[src/rtl/sm3_msg_arb.sv]
// sm3_msg_arb: two-requester, message-granular round-robin arbiter feeding
// the sm3_pad_core. A grant lasts for one whole message: beats pass through
// combinationally until the last beat, then the grant is held until the pad
// core reports the last padded block. Also counts the message bytes and
// pulses done_o one cycle after padding completes.
module sm3_msg_arb #(
    parameter int INPT_DW  = 32,
    parameter int BYTE_NUM = INPT_DW / 8
) (
    input  logic                clk,
    input  logic                rst,
    input  logic [INPT_DW-1:0]  req0_d_i,
    input  logic [BYTE_NUM-1:0] req0_vld_byte_i,
    input  logic                req0_vld_i,
    input  logic                req0_lst_i,
    output logic                req0_rdy_o,
    input  logic [INPT_DW-1:0]  req1_d_i,
    input  logic [BYTE_NUM-1:0] req1_vld_byte_i,
    input  logic                req1_vld_i,
    input  logic                req1_lst_i,
    output logic                req1_rdy_o,
    output logic [INPT_DW-1:0]  msg_inpt_d_o,
    output logic [BYTE_NUM-1:0] msg_inpt_vld_byte_o,
    output logic                msg_inpt_vld_o,
    output logic                msg_inpt_lst_o,
    input  logic                msg_inpt_rdy_i,
    input  logic                pad_otpt_lst_i,
    output logic                gnt_id_o,
    output logic                busy_o,
    output logic [60:0]         msg_byte_cnt_o,
    output logic                done_o,
    output logic                done_id_o
);

    localparam int CNT_W = 61;

    typedef enum logic [1:0] {
        IDLE     = 2'd0,
        XFER     = 2'd1,
        WAIT_PAD = 2'd2
    } state_t;

    state_t             state_q, state_d;
    logic               ptr_q, ptr_d;
    logic               gnt_q, gnt_d;
    logic [CNT_W-1:0]   cnt_q, cnt_d;
    logic               done_q, done_d;
    logic               done_id_q, done_id_d;

    // Granted requester's beat, selected by the latched grant id.
    logic [INPT_DW-1:0]  sel_d;
    logic [BYTE_NUM-1:0] sel_vb;
    logic                sel_vld;
    logic                sel_lst;
    logic [CNT_W-1:0]    last_bytes;
    logic                acc;

    // Steer the granted requester onto the shared bus and count valid bytes.
    always_comb begin
        sel_d      = gnt_q ? req1_d_i        : req0_d_i;
        sel_vb     = gnt_q ? req1_vld_byte_i : req0_vld_byte_i;
        sel_vld    = gnt_q ? req1_vld_i      : req0_vld_i;
        sel_lst    = gnt_q ? req1_lst_i      : req0_lst_i;
        last_bytes = '0;
        for (int i = 0; i < BYTE_NUM; i++) begin
            last_bytes = last_bytes + CNT_W'(sel_vb[i]);
        end
    end

    // Next-state logic and pass-through outputs; everything is idle outside XFER.
    always_comb begin
        state_d             = state_q;
        ptr_d               = ptr_q;
        gnt_d               = gnt_q;
        cnt_d               = cnt_q;
        done_d              = 1'b0;
        done_id_d           = done_id_q;
        req0_rdy_o          = 1'b0;
        req1_rdy_o          = 1'b0;
        msg_inpt_d_o        = '0;
        msg_inpt_vld_byte_o = '0;
        msg_inpt_vld_o      = 1'b0;
        msg_inpt_lst_o      = 1'b0;
        acc                 = 1'b0;

        case (state_q)
            IDLE: begin
                if (req0_vld_i || req1_vld_i) begin
                    // Pointer only matters on contention; a lone requester always wins.
                    gnt_d   = (req0_vld_i && req1_vld_i) ? ptr_q : req1_vld_i;
                    cnt_d   = '0;
                    state_d = XFER;
                end
            end
            XFER: begin
                msg_inpt_d_o        = sel_d;
                msg_inpt_vld_byte_o = sel_vb;
                msg_inpt_vld_o      = sel_vld;
                msg_inpt_lst_o      = sel_lst;
                req0_rdy_o          = !gnt_q && msg_inpt_rdy_i;
                req1_rdy_o          =  gnt_q && msg_inpt_rdy_i;
                acc                 = sel_vld && msg_inpt_rdy_i;
                if (acc) begin
                    if (sel_lst) begin
                        cnt_d   = cnt_q + last_bytes;
                        state_d = WAIT_PAD;
                    end else begin
                        cnt_d   = cnt_q + CNT_W'(BYTE_NUM);
                    end
                end
            end
            WAIT_PAD: begin
                if (pad_otpt_lst_i) begin
                    done_d    = 1'b1;
                    done_id_d = gnt_q;
                    ptr_d     = ~gnt_q;
                    state_d   = IDLE;
                end
            end
            default: state_d = IDLE;
        endcase
    end

    // State registers with synchronous active-high reset.
    always_ff @(posedge clk) begin
        if (rst) begin
            state_q   <= IDLE;
            ptr_q     <= 1'b0;
            gnt_q     <= 1'b0;
            cnt_q     <= '0;
            done_q    <= 1'b0;
            done_id_q <= 1'b0;
        end else begin
            state_q   <= state_d;
            ptr_q     <= ptr_d;
            gnt_q     <= gnt_d;
            cnt_q     <= cnt_d;
            done_q    <= done_d;
            done_id_q <= done_id_d;
        end
    end

    assign gnt_id_o       = gnt_q;
    assign busy_o         = (state_q != IDLE);
    assign msg_byte_cnt_o = cnt_q;
    assign done_o         = done_q;
    assign done_id_o      = done_id_q;

endmodule
[config.mk]
export PLATFORM = asap7
export DESIGN_NAME = sm3_msg_arb
export DESIGN_NICKNAME = d
export VERILOG_FILES = /design/src/rtl/sm3_msg_arb.sv
export SDC_FILE = /design/constraint.sdc
export NUM_CORES = 1
export LEC_CHECK = 0
export ABC_AREA = 1
export BUFFER_PORTS_ARGS = -buffer_cell BUFx2_ASAP7_75t_R
export CAP_MARGIN = 25
export CORE_MARGIN = 0.5
export CORE_UTILIZATION = 30
export CORNER = TC
export CTS_BUF_LIST = BUFx4_ASAP7_75t_R
export DETAILED_ROUTE_END_ITERATION = 8
export PLACE_DENSITY = 0.59
export RECOVER_POWER = 100
export SLEW_MARGIN = 10
export SYNTH_ARGS = -nofsm -noshare
export SYNTH_HDL_FRONTEND = slang
export SYNTH_SLANG_ARGS = --single-unit
[constraint.sdc]
# times in ps, capacitances in fF
create_clock -name clk -period 430 [get_ports clk]
set_input_delay 21.5 -clock clk [delete_from_list [all_inputs] [get_ports clk]]
set_output_delay 21.5 -clock clk [all_outputs]
set_load 5 [all_outputs]
Word level (Yosys, flattened, before mapping):

Cells that the tools add are included.
W data, S select, Z words.

* output and inout port bits: 105
* memories: 0
* bits in latches: 0
* register bits: 67
* word-level logic and storage cells: 54
* bits of input ports: 80
* ROM bits: 0
* memory bits (writable): 0

* muxes and demuxes: 21
* add/subtract/negate cells: 5
* div/mod/pow operators: 0
* bitwise gates (word level): 2
* order comparisons: 0
* shift-type cells: 0
* eq/ne operators: 6
* reductions and logical operators: 14
* multipliers: 0

Operators by type and width (count)
* $mux W61: 3
* $pmux W61 S2: 1
* $mux W32: 2
* $add A61 B3 Y61 const B: 1
* $add A61 B4 Y61: 1
* $mux W1: 8
* $mux W2: 4
* $mux W4: 2
* $ne A2 B2 Y1 const B: 4
* $pmux W2 S3: 1
* $add A3 B1 Y4: 1
* $logic_and A1 B1 Y1: 4
* $reduce_and A2 Y1: 2
* $reduce_and A4 Y1: 1
* $reduce_bool A2 Y1: 2
* $add A2 B1 Y3: 1
* $reduce_and A3 Y1: 1
* $add A1 B1 Y2: 1
* $eq A2 B1 Y1 const B: 1
* $eq A2 B2 Y1 const B: 1
* $logic_not A2 Y1: 1
* $not A1 Y1: 2
* $reduce_or A2 Y1: 1
* $logic_not A1 Y1: 1
* $logic_or A1 B1 Y1: 1

Depth between registers and ports, before layout:

Gate-level depths: netlist of run 1.

* depth after elaboration: 8
* gate-level depth with buffers: 15
* gate-level depth less buffers: 14

Worst setup path before layout of run 1:

Ideal clock, no wire load.

* path kind: flip-flop to flip-flop
* start: reg gnt_q (netlist: gnt_id_o)
* end: reg cnt_q[22] (netlist: msg_byte_cnt_o[22])
* library setup time: 21.2 ps
* buffers on the path: 1
* data required time: 408.8 ps
* clock period less this slack: 489.1 ps
* arrival time: 467.9 ps
* stages on the path, launching flop included: 16
* path slack: -59.1 ps
* path through: DFFHQNx1 -> INVx2 -> BUFx2 -> AOI21x1 -> FAx1 -> INVx1 -> FAx1 -> INVx1 -> NOR2x1 -> NOR2x2 -> INVx2 -> NAND2x2 -> NOR2x1 -> NAND2x1 -> OAI21x1 -> AOI21x1

* cells in the longest elaborated chain, start to end: 8
* elaborated cells between the ends (all ways): 13
* those cells by class: add/sub (4); eq/ne (1); mux (6); reduce/logical (2)

Ends and longest elaborated chain
* start: declaration: RTL line 45 `logic gnt_q, gnt_d;`
* start signal: assignment: RTL line 136 `gnt_q <= gnt_d;`
* $mux W4: RTL line 61 `sel_vb = gnt_q ? req1_vld_byte_i : req0_vld_byte_i;`
* $add A1 B1 Y2: RTL line 66 `last_bytes = last_bytes + CNT_W'(sel_vb[i]);`
* $add A2 B1 Y3: RTL line 66
* $add A3 B1 Y4: RTL line 66
* $add A61 B4 Y61: RTL line 105 `cnt_d = cnt_q + last_bytes;`
* $mux W61: RTL line 104 `if (sel_lst) begin`
* $mux W61: RTL line 103 `if (acc) begin`
* $pmux W61 S2: RTL line 86 `case (state_q)`
* end signal: assignment: RTL line 137 `cnt_q <= cnt_d;`
* end: declaration: RTL line 46 `logic [CNT_W-1:0] cnt_q, cnt_d;`

Several ways; a longest one is shown, not always the timed one. The select of a mux whose other input is x is not followed.
A chain may end at the register's enable or synchronous reset.

Worst setup path in the final report of run 1:

* start: reg gnt_q (netlist: gnt_id_o)
* end: reg cnt_q[48] (netlist: msg_byte_cnt_o[48])

Same word-level chain as after synthesis.

==> flow_metrics.py, run 1 <==
metrics = {
    "cts": {
        "cts_tree": "done",
        "numCtsBuffers": 9,
        "clockBufferDepth": 2,
        "insertion_delay_ps": 65,
        "cts_root_buf": "BUFx4",
        "cts.reportedPaths.clkPinSlew_ps": 22,
        "h-tree-depth": 3,
        "cts.sinks": 67,
    },
    "finish": {
        "antenna_cells": 0,
        "drive_gt1_share_pct": 42.1,
        "multi_input_area_um2": 53.5,
        "nFillCells": 1384,
        "mostFrequentLayoutCells": "BUFx2, NOR2x1, INVx1",
        "seq_area_um2": 19.5,
        "final_nets": 998,
        "area_delta_synth_final_pct": 25.4,
        "fin_util_pct": 38.4,
        "layout_commonest_cell": "BUFx2",
        "final_cells": 1038,
    },
    "logic_synthesis": {
        "yosysTopAreaCell": "DFFHQNx1",
        "yosys_warnings": 1,
        "synth_top_area_share_pct": 24.8,
        "synthFlopType": "DFFHQNx1",
        "synth_area_um2": 78.8,
        "synth_cells": 715,
        "syn_area_per_cell_um2": 0.110,
        "syn-num-nets": 797,
        "ys_seq_area_share_pct": 24.8,
        "yosys-top-cells-area": "DFFHQNx1, NOR2x1, OA21x2, NAND2x1, OAI21x1",
        "synthArstFlopShare_pct": 0,
        "synth.ff_latch_count": 67,
        "yosysUniqueCellTypes": 28,
    },
    "worst_setup_path": {
        "critPathLaunchType": "flip-flop",
        "worst_ep_arrival_time_ps": 468,
        "cp.required_ps": 481,
        "worstSetupPathType": "flip-flop to flip-flop",
        "end_kind": "flip-flop",
        "path_max_fanout": 7,
        "reg2reg_depth": 14,
    },
    "floorplanning": {
        "core_um2": 257,
        "die_h_um": 17.2,
        "die-width_um": 17.2,
        "start_util_pct": 30.6,
        "dieArea_um2": 296,
        "std_cell_rows": 59,
        "io_pins": 185,
    },
    "power": {
        "sequentialPowerShare_pct": 34.1,
        "p_leak_nw": 87.7,
        "p_per_area_nw_per_um2": 5690,
        "pwr-share-comb_pct": 44.6,
        "p_switching_mw": 0.217,
        "p_sw_share_pct": 38.6,
        "total_power_mw": 0.561,
        "ir_drop_mv": 2.79,
        "intPower_mw": 0.344,
        "p_clk_share_pct": 21.3,
    },
    "placed_design": {
        "globalplace.congestion": 0.562,
        "place_hpwl_mm": 1.66,
        "portBuffers": 184,
        "placedCellCount": 1013,
    },
    "grt": {
        "gr-total-overflow": 0,
        "grt_max_degree": 41,
        "grt_pass1_vias": 6216,
        "grt_pass1_wl_mm": 3.18,
        "grtUsageTotal_pct": 8.37,
    },
    "drt": {
        "drt-wirelength-per-cell_um": 1.98,
        "viasPerCell": 6.46,
        "ant_nets": 0,
        "m3_length_um": 957,
        "initialDrtViolationCount": 106,
        "drt_wl_total_mm": 2.05,
        "dr.pass1.iters": 4,
        "drc": 0,
        "m2Wirelength_um": 877,
        "wl_m4_um": 178,
        "vias": 6704,
    },
    "sta": {
        "worst_pin_slew_ps": 142,
        "hold_violations": 0,
        "rsz0062_at_grt": "yes",
        "setup_viol": 0,
        "max_slew_margin_pct": 55.7,
        "fin_crit_sh_pct": 97.0,
        "slew_violations": 0,
        "finClkSkew_ps": 4.94,
        "period_needed_ps": 417,
        "fmax_mhz": 2400,
    },
    "job": {
        "max_cap_violations": 0,
    },
    "outcome": {
        "status": "completed",
    },
    "worst_hold_path": {
        "min_path_type": "primary input to flip-flop",
        "whs_path_depth": 4,
    },
}
## power by group through the flow
stage	combinational [mW]	sequential, mW	clock [mW]
floorplan	0.188	0.199	0
global placement	0.244	0.199	0
detailed placement	0.245	0.199	0
CTS	0.246	0.191	0.122
global route	0.260	0.191	0.128
finish	0.250	0.191	0.120
## worst max-delay path, stage by stage (launching register included)
cell and delay [ps]:
DFFHQNx1 75, AND2x4 29, AOI21x1 13, FAx1 57
INVx1 18, FAx1 21, INVx1 22, NOR2x2 18
NOR2x2 21, INVx3 13, NAND2x2 28, BUFx4f 31
NOR3x1 18, AND2x2 25, NOR2x1 11
## cell type report
type                    instances  share of cell area [%]
clock inverters                 3                   0.207
well taps                     118                    3.48
clock buffers                  12                    1.24
repair buffers                215                    16.6
flip-flops and latches         67                    19.8
inverters                     100                    4.49
multi-input cells             523                    54.2
## cell usage after synthesis (all sizes together), types with 3 or more instances
| cell | instances |
|---|---|
| NOR2 | 118 |
| INV | 100 |
| OA21 | 82 |
| NAND2 | 81 |
| DFFHQN | 67 |
| AND2 | 51 |
| OAI21 | 41 |
| AND3 | 35 |
| AOI21 | 34 |
| BUF | 25 |
| NAND3 | 20 |
| NOR3 | 13 |
| OR3 | 12 |
| OR4 | 10 |
| AO21 | 8 |
| AND4 | 6 |
| OA211 | 3 |
## timing repair
action	4_1_cts	5_1_grt
endpoints found under the setup margin	0	24
endpoints found under the hold margin	10	0
gates resized for setup	0	8
setup buffers	0	5
hold buffers	5	0
## sequential cells by signal (all words and copies together) (netlist names)
register,count
done_id_o,1
done_o,1
gnt_id_o,1
msg_byte_cnt_o,61
ptr_q,1
state_q,2
## layer usage
layer,track usage (%),vias to the layer above,part of all wire (%)
M4,3.07,74,8.7
M2,20.1,3598,43
M5,1.42,0,2.0
M1,-,2710,-
M6,0,0,0
M3,16.2,322,47
M7,0,-,0
## path summary, 6_finish.rpt
| path | startpoint | end | slack, ps |
|---|---|---|---|
| setup / recovery | gnt_id_o$_SDFFE_PP0P_ | msg_byte_cnt_o[48]$_SDFFE_PP0P_ | 13 |
| hold reg to reg | msg_byte_cnt_o[4]$_SDFFE_PP0P_ | msg_byte_cnt_o[4]$_SDFFE_PP0P_ | 65 |
| hold / removal | rst | state_q[1]$_SDFFE_PP0P_ | 12 |
| setup reg to reg | gnt_id_o$_SDFFE_PP0P_ | msg_byte_cnt_o[48]$_SDFFE_PP0P_ | 13 |
## cell families (layout without fill, tap and decap cells)
logic type	Yosys count	after routing	share of synthesized area [%]
xor gates and xnor gates	2	2	0.407
AOI/OAI and AO/OA	170	170	23.5
adders and majority gates	2	2	0.518
and+or+nand+nor	349	349	42.8
buffers and inverters	125	330	7.98
DFF	67	67	24.8
## per-stage QoR
step	hold WS [ps]	TNS, ps	cell area (um2)	setup slack, ps
2_1_floorplan	31.9	-365	79.1	-27.6
3_3_place_gp	51.4	0	96.1	12.1
3_5_place_dp	52.0	0	96.1	8.89
4_1_cts	10.0	0	97.9	5.19
5_1_grt	11.1	-8.58	98.7	-2.67
6_report	12.2	0	98.7	12.7
No activity file was read; power rests on OpenSTA's default activity.
==> run 2: changes to the inputs <==
Settings changed: CORE_MARGIN 0.5 to 0.75, SLEW_MARGIN 10 to 20.
==> run 2 against run 1 <==
Against the previous run: clock skew shrank 0.52 ps; non-clock buffer count decreased by 2; clock-buffer cell count fell by 3; total power decreased by 1.2%; clock power down 5%; critical endpoint is now msg_byte_cnt_o[22]$_SDFFE_PP0P_.
==> flow_metrics.py, run 2 (same netlist as run 1, synthesis figures left out) <==
metrics = {
    "finish": {
        "antenna_cells": 0,
        "largest_register_ffs": 61,
        "mostFrequentLayoutCells": "BUFx2, NOR2x1, INVx1",
        "layout_commonest_cell": "BUFx2",
        "drive_gt1_share_pct": 41.9,
        "final_nets": 996,
        "fin_util_pct": 38.2,
        "area_delta_synth_final_pct": 24.7,
    },
    "cts": {
        "cts_root_buf": "BUFx4",
        "numCtsBuffers": 9,
        "cts_tree": "done",
        "clockBufferDepth": 2,
        "cts.sinks": 67,
        "cts.reportedPaths.clkPinSlew_ps": 24,
        "h-tree-depth": 3,
        "insertion_delay_ps": 65,
    },
    "worst_setup_path": {
        "max_stage_delay_ps": 73,
        "worstSetupPathType": "flip-flop to flip-flop",
        "path_delay_family": "simple AND/OR/NAND/NOR gates",
        "cp.required_ps": 481,
        "worst_ep_arrival_time_ps": 468,
        "crit_slowest_cell": "DFFHQNx2",
        "worstPathCellList": "INVx3, BUFx3, BUFx3, NAND2x2, AOI21x1, OAI21x1, NOR2x2, NAND2x2, NOR2x1, NAND2x1, OAI21x1, AOI21x1",
        "cp.depth": 12,
        "path_max_fanout": 37,
        "path_buf_inv": 3,
        "worst-r2r-setup-slack_ps": 13,
        "end_kind": "flip-flop",
        "critPathLaunchType": "flip-flop",
        "reg2reg_depth": 12,
        "reg2reg_to": "msg_byte_cnt_o[22]$_SDFFE_PP0P_",
        "r2r-start": "gnt_id_o$_SDFFE_PP0P_",
    },
    "sta": {
        "hold_violations": 0,
        "slew_violations": 0,
        "setup_viol": 0,
        "rsz0062_at_grt": "yes",
        "worst_pin_slew_ps": 137,
        "max_slew_margin_pct": 57.1,
        "finClkSkew_ps": 4.42,
        "period_needed_ps": 417,
        "fmax_mhz": 2400,
        "fin_crit_sh_pct": 97.0,
    },
    "power": {
        "ir_drop_mv": 2.70,
        "p_per_area_nw_per_um2": 5650,
        "p_leak_nw": 86.6,
        "total_power_mw": 0.555,
    },
    "drt": {
        "drt-wirelength-per-cell_um": 2.04,
        "drt_wl_total_mm": 2.12,
        "ant_nets": 0,
        "drc": 0,
        "dr.pass1.iters": 4,
        "initialDrtViolationCount": 143,
        "viasPerCell": 6.35,
        "vias": 6588,
    },
    "floorplanning": {
        "start_util_pct": 30.6,
        "std_cell_rows": 59,
        "io_pins": 185,
        "core_um2": 257,
        "dieArea_um2": 313,
        "die-width_um": 17.7,
        "die_h_um": 17.7,
    },
    "outcome": {
        "status": "completed",
    },
    "grt": {
        "grt_pass1_wl_mm": 3.25,
        "grtUsageTotal_pct": 8.07,
        "gr-total-overflow": 0,
        "grt_max_degree": 38,
        "grt_pass1_vias": 6147,
    },
    "worst_hold_path": {
        "min_to": "gnt_id_o$_SDFFE_PP0P_",
        "min_from": "req0_vld_i",
        "whs_path_depth": 4,
        "min_path_type": "primary input to flip-flop",
    },
    "placed_design": {
        "portBuffers": 184,
        "globalplace.congestion": 0.562,
        "place_hpwl_mm": 1.75,
    },
    "job": {
        "max_cap_violations": 0,
    },
}
run 2: cell count changes in the layout (fill, tap and decap cells not counted), sizes merged:
cell / previous run / this run
BUF: 227 / 222
INV: 103 / 107
run 2: per-stage QoR:
step / hold slack [ps] / instance area, um2 / cells / setup WS [ps] / TNS, ps
floorplan: 31.9 / 79.1 / 715 / -27.6 / -365
CTS: 10.3 / 97.4 / 1032 / 7.12 / 0
global route: 7.07 / 98.2 / 1037 / -1.20 / -3.23
global placement: 52.7 / 95.7 / 1011 / 11.5 / 0
finish: 9.26 / 98.2 / 1037 / 13.0 / 0
detailed placement: 53.1 / 95.7 / 1011 / 8.41 / 0
run 2: layout make-up:
type / instances / area (um2)
repair buffers: 213 / 16.1
flip-flops and latches: 67 / 19.6
multi-input cells: 523 / 53.3
fillers: 1422 / 159
well taps: 118 / 3.44
inverters: 100 / 4.43
clock buffers: 9 / 0.919
clock inverters: 7 / 0.437
run 2: worst reg2reg max path: cells and delay by family, from the launching register on:
kind,cells,stage delay (ps)
buf+inv,3,79
compound gates,4,69
simple gates,5,182
flops,1,73
run 2: what timing repair did:
action,in CTS,in global routing
setup buffers,0,5
hold endpoints to repair,10,0
gates resized for setup,0,7
setup endpoints to repair,0,30
hold buffers,5,0
run 2: per-layer routing:
layer  share of wire (%)  up-vias  GRT usage [%]  routed length [um]
M3                    47      320           16.1                 995
M1                     -     2708              -                   -
M4                    11       40           3.11                 234
M6                     0        0              0                   0
M7                     0        -              0                   0
M5                   1.2        0           1.18                  26
M2                    41     3520           18.9                 861
run 2: how the worst max path moves through the flow:
| stage | start | endpoint | slack (ps) |
|---|---|---|---|
| floorplan | gnt_id_o$_SDFFE_PP0P_ | msg_byte_cnt_o[22]$_SDFFE_PP0P_ | -28 |
| global placement | gnt_id_o$_SDFFE_PP0P_ | msg_byte_cnt_o[48]$_SDFFE_PP0P_ | 11 |
| detailed placement | gnt_id_o$_SDFFE_PP0P_ | msg_byte_cnt_o[48]$_SDFFE_PP0P_ | 8 |
| CTS | gnt_id_o$_SDFFE_PP0P_ | msg_byte_cnt_o[48]$_SDFFE_PP0P_ | 7 |
| global route | gnt_id_o$_SDFFE_PP0P_ | msg_byte_cnt_o[22]$_SDFFE_PP0P_ | -1 |
| finish | gnt_id_o$_SDFFE_PP0P_ | msg_byte_cnt_o[22]$_SDFFE_PP0P_ | 13 |
run 2: power by group:
part | internal (mW) | switching [mW]
clock | 0.0423 | 0.0715
combinational | 0.105 | 0.144
sequential | 0.188 | 0.00322
